**src/rtl/nova_pkg.sv**
```systemverilog
// Shared decode definitions: ALU op codes, opcode/funct values, field positions, decoded struct.
// Latency: n/a (types and constants only).
// Backpressure: n/a.
package nova_pkg;

    // ALU operation codes handed to execute
    localparam logic [5:0] ALU_ADD     = 6'h00;
    localparam logic [5:0] ALU_SUB     = 6'h01;
    localparam logic [5:0] ALU_AND     = 6'h02;
    localparam logic [5:0] ALU_OR      = 6'h03;
    localparam logic [5:0] ALU_XOR     = 6'h04;
    localparam logic [5:0] ALU_ADDI    = 6'h10;
    localparam logic [5:0] ALU_ILLEGAL = 6'h3F;

    // Primary opcodes
    localparam logic [5:0] OP_RTYPE = 6'h00;
    localparam logic [5:0] OP_J     = 6'h02;
    localparam logic [5:0] OP_ADDI  = 6'h08;

    // R-type function codes
    localparam logic [5:0] FN_ADD = 6'h20;
    localparam logic [5:0] FN_SUB = 6'h22;
    localparam logic [5:0] FN_AND = 6'h24;
    localparam logic [5:0] FN_OR  = 6'h25;
    localparam logic [5:0] FN_XOR = 6'h26;

    // Instruction field bit positions
    localparam int OPC_MSB = 31;
    localparam int OPC_LSB = 26;
    localparam int RS_MSB  = 25;
    localparam int RS_LSB  = 21;
    localparam int RT_MSB  = 20;
    localparam int RT_LSB  = 16;
    localparam int RD_MSB  = 15;
    localparam int RD_LSB  = 11;
    localparam int IMM_MSB = 15;
    localparam int TGT_MSB = 25;
    localparam int FN_MSB  = 5;

    // Decoded instruction; one copy lives in each of the main and skid entries
    typedef struct packed {
        logic [5:0]  alu_op;
        logic [4:0]  rs_idx;
        logic [4:0]  rt_idx;
        logic [4:0]  wr_idx;
        logic        reg_write;
        logic [15:0] imm16;
        logic [25:0] target;
        logic        is_jump;
        logic        illegal;
    } dec_t;

endpackage

```
**src/rtl/instr_decoder.sv**
```systemverilog
// Combinational decode of a 32-bit instruction word into the execute-stage struct.
// Latency: zero cycles (pure combinational).
// Backpressure: none; the caller decides when the result is captured.
module instr_decoder
    import nova_pkg::*;
(
    input  logic [31:0] instr,
    output dec_t        dec
);

    logic [5:0] opcode;
    logic [5:0] funct;
    logic [4:0] rd_idx;

    assign opcode = instr[OPC_MSB:OPC_LSB];
    assign funct  = instr[FN_MSB:0];
    assign rd_idx = instr[RD_MSB:RD_LSB];

    // Field extraction is unconditional; opcode/funct select op, destination and flags
    always_comb begin
        dec           = '0;
        dec.rs_idx    = instr[RS_MSB:RS_LSB];
        dec.rt_idx    = instr[RT_MSB:RT_LSB];
        dec.imm16     = instr[IMM_MSB:0];
        dec.target    = instr[TGT_MSB:0];
        dec.alu_op    = ALU_ILLEGAL;
        dec.illegal   = 1'b1;
        dec.wr_idx    = 5'd0;
        dec.reg_write = 1'b0;
        dec.is_jump   = 1'b0;

        case (opcode)
            OP_RTYPE: begin
                case (funct)
                    FN_ADD:  dec.alu_op = ALU_ADD;
                    FN_SUB:  dec.alu_op = ALU_SUB;
                    FN_AND:  dec.alu_op = ALU_AND;
                    FN_OR:   dec.alu_op = ALU_OR;
                    FN_XOR:  dec.alu_op = ALU_XOR;
                    default: dec.alu_op = ALU_ILLEGAL;
                endcase
                if (dec.alu_op != ALU_ILLEGAL) begin
                    dec.illegal   = 1'b0;
                    dec.wr_idx    = rd_idx;
                    dec.reg_write = 1'b1;
                end
            end
            OP_ADDI: begin
                dec.alu_op    = ALU_ADDI;
                dec.illegal   = 1'b0;
                dec.wr_idx    = instr[RT_MSB:RT_LSB];
                dec.reg_write = 1'b1;
            end
            OP_J: begin
                dec.alu_op  = ALU_ADD;
                dec.illegal = 1'b0;
                dec.is_jump = 1'b1;
            end
            default: ;
        endcase

        // r0 is hard-wired zero, so writing it back is suppressed
        if (dec.wr_idx == 5'd0) begin
            dec.reg_write = 1'b0;
        end
    end

endmodule

```
**src/rtl/instr_decode_stage.sv**
```systemverilog
// Decode stage: fetch word -> registered decoded instruction with a 2-entry (main + skid) buffer.
// Latency: 1 cycle from accept to out_valid when main is empty or draining.
// Backpressure: in_ready is a flop equal to !skid_valid; flush drops everything held.
module instr_decode_stage
    import nova_pkg::*;
#(
    parameter int PC_W  = 32,
    parameter int CNT_W = 16
) (
    input  logic             clk,
    input  logic             rst,
    input  logic             flush,
    input  logic             in_valid,
    output logic             in_ready,
    input  logic [31:0]      in_instr,
    input  logic [PC_W-1:0]  in_pc,
    output logic             out_valid,
    input  logic             out_ready,
    output logic [5:0]       out_alu_op,
    output logic [4:0]       out_rs_idx,
    output logic [4:0]       out_rt_idx,
    output logic [4:0]       out_wr_idx,
    output logic             out_reg_write,
    output logic [15:0]      out_imm16,
    output logic [25:0]      out_target,
    output logic             out_is_jump,
    output logic             out_illegal,
    output logic [PC_W-1:0]  out_pc,
    output logic [CNT_W-1:0] illegal_cnt
);

    dec_t            in_dec;
    dec_t            main_dec;
    dec_t            skid_dec;
    logic [PC_W-1:0] main_pc;
    logic [PC_W-1:0] skid_pc;
    logic            main_vld;
    logic            skid_vld;
    logic            in_rdy_q;

    logic            xfer;
    logic            main_load;
    logic            main_vld_nxt;
    logic            skid_vld_nxt;
    logic            main_from_skid;
    logic            main_from_in;
    logic            skid_from_in;
    logic            cnt_inc;

    instr_decoder u_decoder (
        .instr (in_instr),
        .dec   (in_dec)
    );

    assign xfer      = in_valid && in_rdy_q;
    assign main_load = !main_vld || out_ready;

    // Occupancy next-state and load steering; flush overrides all movement
    always_comb begin
        main_vld_nxt   = main_vld;
        skid_vld_nxt   = skid_vld;
        main_from_skid = 1'b0;
        main_from_in   = 1'b0;
        skid_from_in   = 1'b0;
        if (flush) begin
            main_vld_nxt = 1'b0;
            skid_vld_nxt = 1'b0;
        end else if (main_load) begin
            if (skid_vld) begin
                // in_ready is low whenever skid is full, so no input can arrive here
                main_from_skid = 1'b1;
                main_vld_nxt   = 1'b1;
                skid_vld_nxt   = 1'b0;
            end else if (xfer) begin
                main_from_in = 1'b1;
                main_vld_nxt = 1'b1;
            end else begin
                main_vld_nxt = 1'b0;
            end
        end else if (xfer) begin
            skid_from_in = 1'b1;
            skid_vld_nxt = 1'b1;
        end
    end

    // Illegal words are counted only when execute actually takes them
    assign cnt_inc = !flush && main_vld && out_ready && main_dec.illegal
                     && (illegal_cnt != {CNT_W{1'b1}});

    // Valid bits, registered in_ready and the saturating illegal counter
    always_ff @(posedge clk or posedge rst) begin
        if (rst) begin
            main_vld    <= 1'b0;
            skid_vld    <= 1'b0;
            in_rdy_q    <= 1'b1;
            illegal_cnt <= '0;
        end else begin
            main_vld <= main_vld_nxt;
            skid_vld <= skid_vld_nxt;
            in_rdy_q <= !skid_vld_nxt;
            if (cnt_inc) begin
                illegal_cnt <= illegal_cnt + 1'b1;
            end
        end
    end

    // Payload registers only move on a load, which keeps outputs stable under stall
    always_ff @(posedge clk or posedge rst) begin
        if (rst) begin
            main_dec <= '0;
            main_pc  <= '0;
            skid_dec <= '0;
            skid_pc  <= '0;
        end else begin
            if (main_from_skid) begin
                main_dec <= skid_dec;
                main_pc  <= skid_pc;
            end else if (main_from_in) begin
                main_dec <= in_dec;
                main_pc  <= in_pc;
            end
            if (skid_from_in) begin
                skid_dec <= in_dec;
                skid_pc  <= in_pc;
            end
        end
    end

    assign in_ready      = in_rdy_q;
    assign out_valid     = main_vld;
    assign out_alu_op    = main_dec.alu_op;
    assign out_rs_idx    = main_dec.rs_idx;
    assign out_rt_idx    = main_dec.rt_idx;
    assign out_wr_idx    = main_dec.wr_idx;
    assign out_reg_write = main_dec.reg_write;
    assign out_imm16     = main_dec.imm16;
    assign out_target    = main_dec.target;
    assign out_is_jump   = main_dec.is_jump;
    assign out_illegal   = main_dec.illegal;
    assign out_pc        = main_pc;

endmodule

```
**config.mk**
```make
export PLATFORM = asap7
export DESIGN_NAME = instr_decode_stage
export DESIGN_NICKNAME = d
export VERILOG_FILES = /design/src/rtl/nova_pkg.sv /design/src/rtl/instr_decoder.sv /design/src/rtl/instr_decode_stage.sv
export SDC_FILE = /design/constraint.sdc
export NUM_CORES = 1
export LEC_CHECK = 0
export BUFFER_PORTS_ARGS = -buffer_cell BUFx2_ASAP7_75t_R
export CAP_MARGIN = 20
export CORE_UTILIZATION = 40
export CORNER = BC
export CTS_BUF_LIST = BUFx8_ASAP7_75t_R
export DETAILED_ROUTE_END_ITERATION = 10
export PLACE_DENSITY = 0.71
export SKIP_CTS_REPAIR_TIMING = 1
export SYNTH_ARGS = -nofsm -noshare
export SYNTH_HDL_FRONTEND = slang
export SYNTH_SLANG_ARGS = --single-unit
export TNS_END_PERCENT = 30
```
**constraint.sdc**
```tcl
# times in ps, capacitances in fF
create_clock -name clk -period 400 [get_ports clk]
set_input_delay 40 -clock clk [delete_from_list [all_inputs] [get_ports clk]]
set_output_delay 40 -clock clk [all_outputs]
set_load 2 [all_outputs]
```
==> results of run 1 <==
-- flip-flops by register name, summed over array words and instances (netlist names) --
signal / cells
skid_pc: 32
out_imm16: 15
out_illegal: 1
out_rt_idx: 4
skid_vld: 1
illegal_cnt: 16
out_pc: 32
out_rs_idx: 5
out_wr_idx: 5
out_target: 2
in_ready: 1
out_valid: 1
out_is_jump: 1
out_reg_write: 1
skid_dec: 38
out_alu_op: 4
-- where the power goes --
group	switching, uW	internal, uW	total, uW
clock	251	216	467
sequential	79.7	674	754
combinational	215	228	443
-- final cells by class --
class,count,share of cell area
flip-flops and latches,159,0.4372
multi-input cells,429,0.3109
repair buffers,193,0.1060
tie cells,159,0.05044
inverters,109,0.03479
well taps,124,0.02623
clock buffers,17,0.02157
clock inverters,15,0.01290
-- worst paths after layout --
kind / startpoint / cells after the start / to / slack (ps)
worst max-delay path: skid_vld / 7 / out_pc[24] / 128
min in group asynchronous: rst / 2 / out_pc[18] / 6
worst max register to register: skid_vld / 7 / out_pc[24] / 128
worst min-delay path: in_pc[14] / 2 / skid_pc[14] / 5
worst min register to register: skid_dec[1] / 1 / skid_dec[1] / 38
max in group asynchronous: rst / 3 / out_rt_idx[0] / 277
-- cells by family (layout without fill, tap and decap cells) --
family / count (synthesis) / after routing / synth area share
buffers and inverters: 187 / 334 / 0.09206
other: 1 / 159 / 0.0003852
flip-flops: 159 / 159 / 0.5308
AND/OR/NAND/NOR: 190 / 190 / 0.1519
AO/OA/AOI/OAI: 226 / 226 / 0.2062
XOR/XNOR: 13 / 13 / 0.01862
-- metal layers --
| metal | vias up | track usage | part of all wire |
|---|---|---|---|
| M5 | 0 | 0.02941 | 0.046 |
| M3 | 504 | 0.1486 | 0.46 |
| M7 | - | 0 | 0 |
| M1 | 2948 | - | - |
| M6 | 0 | 0 | 0 |
| M2 | 4446 | 0.1889 | 0.40 |
| M4 | 104 | 0.03041 | 0.099 |
-- per-stage QoR --
stage / power, uW / area, sq um / utilization / instances / hold WS, ps
floorplan: 1097 / 120.5 / - / 934 / 36.15
global placement: 1206 / 133.1 / 0.4735 / 1173 / 37.38
detailed placement: 1210 / 133.1 / 0.4735 / 1173 / 37.70
CTS: 1676 / 137.9 / 0.4904 / 1205 / 3.618
global route: 1717 / 137.9 / 0.4904 / 1205 / 2.699
finish: 1664 / 137.9 / 0.4904 / 1205 / 5.084
-- layout by cell type (no fill, tap or decap), types with 4 or more instances in the layout --
cell	count
AND2x2	5
AND3x1	4
AO21x1	71
AO32x1	8
AOI21x1	12
BUFx2	184
BUFx6f	7
BUFx8	17
DFFASRHQNx1	159
INVx1	109
INVx4	4
INVx5	5
NAND2x1	124
NOR2x1	11
OA211x2	66
OA21x2	64
OR2x2	8
OR3x1	10
OR4x1	15
TIEHIx1	159
XNOR2x2	11
==> impl_metrics.py, run 1 <==
metrics = {
    "outcome": {
        "status": "completed",
    },
    "layout": {
        "syn2layout_area_growth_pct": 21.42,
        "fill_cells": 1489,
        "drive_gt1_frac": 0.3571,
        "seq_area_sq_um": 60.27,
        "diodes": 0,
        "layout.nets": 1137,
        "multi_input_area_sq_um": 42.87,
    },
    "worst_setup_path": {
        "path_cells": "NOR2x1 -> INVx1 -> NOR2x2 -> BUFx6f -> NAND2x1 -> OA211x2 -> AO21x1",
        "criticalPathCategory": "flip-flop to flip-flop",
        "critical_path.max_stage_delay_ps": 48,
        "critPathLaunchType": "flip-flop",
        "cp-end-kind": "flip-flop",
        "arrival_ps": 306,
        "slowest_stage": "DFFASRHQNx1",
        "path_max_fanout": 48,
        "path_buf_inv": 2,
        "cp_top_family": "simple AND/OR/NAND/NOR gates",
        "required_ps": 434,
    },
    "clock_tree": {
        "clk_latency_ps": 50,
        "cts-root-buf": "BUFx8",
        "h-tree-depth": 4,
        "clock-sinks": 159,
        "cts_tree": "done",
        "cts.path.max_buffers": 2,
        "cts_inserted_buffers": 17,
        "clkTransAtPathRegs_ps": 17,
    },
    "detailed_routing": {
        "drt-m2-wl_um": 924,
        "drc": 0,
        "drt_iter0_markers": 246,
        "avgRoutedWirePerCell_um": 1.937,
        "drtAntennaViolNets": 0,
        "wl_m3_mm": 1.070,
        "first_pass_iters": 3,
        "routed_via_density": 6.641,
        "m4_length_um": 231,
        "vias": 8002,
        "routed_wl_mm": 2.334,
    },
    "timing": {
        "max_freq_mhz": 3675,
        "fin_crit_ps": 272.1,
        "final_hold_viol_count": 0,
        "max_slew_margin": 0.3579,
        "tns_ps": 0,
        "finalCritPeriodShare": 0.6803,
        "fin_ws_ps": 127.9,
        "drv_slew": 0,
        "grt_setup_unrepaired": "false",
        "setup-violations-final": 0,
        "fin_skew_ps": 4.587,
        "worst_pin_slew_ps": 205.5,
    },
    "logic_synthesis": {
        "synthFlopType": "DFFASRHQNx1",
        "yosysTopAreaCellShare": 0.5308,
        "synth_common_cells": "DFFASRHQNx1 (159), NAND2x1 (124), INVx1 (109)",
        "yosys.area.top_type": "DFFASRHQNx1",
        "synthesis.area_sq_um": 113.5,
        "yosysSeqAreaShare": 0.5308,
        "async_flop_share": 1.000,
        "yosysMostFrequentCell": "DFFASRHQNx1",
        "synth_cell_types": 26,
        "postSynthCellCount": 776,
        "yosysWarnings": 1,
        "ys_top_cells_by_area": "DFFASRHQNx1 (53%), NAND2x1 (9.6%), OA211x2 (6.8%)",
        "ys_seq_elements": 159,
        "synthesis.area_per_instance_sq_um": 0.1463,
    },
    "floorplan": {
        "rows": 62,
        "die_w_um": 18.85,
        "dieArea_sq_um": 355.2,
        "fp.dieH_um": 18.85,
        "start_util": 0.4039,
        "ioPinCount": 185,
        "core_area_sq_um": 281.1,
    },
    "hold_path": {
        "min-delay-path-class": "input port to flip-flop",
    },
    "job": {
        "maxCapViolations": 0,
    },
    "placed_design": {
        "io_buffers": 184,
        "place_hpwl_mm": 1.586,
        "pre_cts_slack_ps": 125.3,
        "routabilityCongestion": 0.5293,
    },
    "power_and_ir_drop": {
        "vdd_drop_max_uv": 3905,
        "leakage_uw": 0.06695,
        "power_density_nw_per_um2": 12070,
    },
    "global_route": {
        "grt_pass1_wl_mm": 3.734,
        "overflow": 0,
        "grt_max_degree": 71,
        "track_usage": 0.08025,
        "grt_pass1_vias": 7383,
    },
}
(Power assumes the default switching activity.)
==> run 2, diff against run 1 <==
==> constraint.sdc (replaced) <==
# times in ps, capacitances in fF
create_clock -name clk -period 240 [get_ports clk]
set_input_delay 24 -clock clk [delete_from_list [all_inputs] [get_ports clk]]
set_output_delay 24 -clock clk [all_outputs]
set_load 2 [all_outputs]
==> run 2 against run 1 <==
Against the previous run: sequential share of layout area shrank 1.8 points; total power grew 69%; count of clock-buffer cells in the layout grew 2; die area is the same; clock skew shrank 0.68 ps; setup slack lost 120 ps; worst hold slack lost 4.0 ps; critical path depth shrank 1; maximum frequency grew 17%; critical path type unchanged; critical endpoint is now illegal_cnt[13]; largest power group unchanged.
==> impl_metrics.py, run 2 (synthesized netlist as in run 1, its figures left out) <==
metrics = {
    "outcome": {
        "status": "completed",
    },
    "worst_setup_path": {
        "critPathLaunchType": "flip-flop",
        "cp-end-kind": "flip-flop",
        "path_buf_inv": 0,
        "required_ps": 274,
        "r2r_cells": 6,
        "path_max_fanout": 5,
        "rrSetupSlack_ps": 8,
        "slowest_stage": "DFFASRHQNx1",
        "path_cells": "OR4x1 -> OR5x1 -> OR3x2 -> OR3x2 -> OR4x1 -> XNOR2x1",
        "cp_top_family": "simple AND/OR/NAND/NOR gates",
        "arrival_ps": 266,
        "regToRegEndpoint": "illegal_cnt[13]",
        "criticalPathCategory": "flip-flop to flip-flop",
        "critical_path.max_stage_delay_ps": 46,
        "worstReg2RegStart": "illegal_cnt[2]",
    },
    "timing": {
        "fin_skew_ps": 3.907,
        "finalCritPeriodShare": 0.9660,
        "holdWs_ps": 1.052,
        "drv_slew": 0,
        "final_hold_viol_count": 0,
        "max_slew_margin": 0.6856,
        "tns_ps": 0,
        "worst_pin_slew_ps": 100.6,
        "fin_crit_ps": 231.8,
        "grt_setup_unrepaired": "false",
        "setup-violations-final": 0,
        "max_freq_mhz": 4313,
    },
    "layout": {
        "drive_gt1_frac": 0.4005,
        "seq_area_sq_um": 60.27,
        "final_cell_mix": "BUFx2 (250), DFFASRHQNx1 (159), TIEHIx1 (159), NAND2x1 (124), INVx1 (110)",
        "fill_cells": 1484,
        "mostFrequentLayoutCell": "BUFx2",
        "layout.nets": 1217,
        "syn2layout_area_growth_pct": 26.52,
        "multi_input_area_sq_um": 42.87,
        "regMostFlops": "skid_dec",
        "largest_reg_flops": 38,
        "diodes": 0,
    },
    "detailed_routing": {
        "first_pass_iters": 5,
        "routed_via_density": 6.507,
        "vias": 8361,
        "drtAntennaViolNets": 0,
        "drc": 0,
        "routed_wl_mm": 2.429,
        "avgRoutedWirePerCell_um": 1.890,
        "drt_iter0_markers": 200,
    },
    "clock_tree": {
        "clkTransAtPathRegs_ps": 16,
        "cts-root-buf": "BUFx8",
        "clk_latency_ps": 49,
        "h-tree-depth": 4,
        "clock-sinks": 159,
        "cts.path.max_buffers": 2,
        "cts_tree": "done",
        "cts_inserted_buffers": 17,
    },
    "global_route": {
        "grt_pass1_vias": 7559,
        "grt_max_degree": 47,
        "track_usage": 0.08196,
        "overflow": 0,
        "grt_pass1_wl_mm": 3.833,
    },
    "floorplan": {
        "die_w_um": 18.85,
        "ioPinCount": 185,
        "rows": 62,
        "start_util": 0.4039,
        "core_area_sq_um": 281.1,
        "dieArea_sq_um": 355.2,
        "fp.dieH_um": 18.85,
    },
    "placed_design": {
        "place_hpwl_mm": 1.668,
        "routabilityCongestion": 0.5306,
        "io_buffers": 184,
    },
    "power_and_ir_drop": {
        "leakage_uw": 0.07163,
        "finalPower_uw": 2807,
        "vdd_drop_max_uv": 6070,
        "power_density_nw_per_um2": 19540,
    },
    "hold_path": {
        "min-delay-path-class": "input port to async pin",
    },
    "job": {
        "maxCapViolations": 0,
    },
}
## run 2: worst reg2reg max path: stages (launching register included)
cell and delay (ps):
DFFASRHQNx1 46, OR4x1 31, OR5x1 37, OR3x2 32, OR3x2 30, OR4x1 31
XNOR2x1 10
## run 2: area by class of cell
type,count,area share
flip-flops and latches,159,0.4196
repair buffers,273,0.1445
clock inverters,13,0.007409
clock buffers,19,0.02314
multi-input cells,429,0.2984
well taps,124,0.02517
inverters,109,0.03339
tie cells,159,0.04841
## run 2: worst max-delay path by stage
stage                              start              end  slack (ps)  cells past startpoint
after floorplan                      rst         in_ready           7                      1
after global placement    illegal_cnt[2]  illegal_cnt[13]          14                      6
after detailed placement  illegal_cnt[2]  illegal_cnt[13]          12                      6
after CTS                 illegal_cnt[2]  illegal_cnt[13]           9                      6
after global routing      illegal_cnt[2]  illegal_cnt[13]           2                      6
final                     illegal_cnt[2]  illegal_cnt[13]           8                      6
## run 2: metrics by stage
step | instances | setup WS (ps) | util | cell area, sq um
after CTS | 1219 | 8.970 | 0.4939 | 138.8
after detailed placement | 1187 | 12.39 | 0.4783 | 134.5
after global placement | 1187 | 14.04 | 0.4783 | 134.5
after global routing | 1285 | 1.760 | 0.5110 | 143.7
final | 1285 | 8.164 | 0.5110 | 143.7
after floorplan | 934 | 6.789 | - | 120.5
## run 2: report_power, final
part,total [uW],switching [uW],internal [uW],leakage [uW]
combinational,775,371,404,0.0492
sequential,1250,130,1120,0.0188
clock,779,392,387,0.00366
## run 2: routing by layer
layer | wire (um) | up-vias | GRT usage
M1 | - | 3108 | -
M2 | 949 | 4643 | 0.1953
M3 | 1143 | 506 | 0.1528
M4 | 246 | 104 | 0.03226
M5 | 90 | 0 | 0.02496
M6 | 0 | 0 | 0
M7 | 0 | - | 0
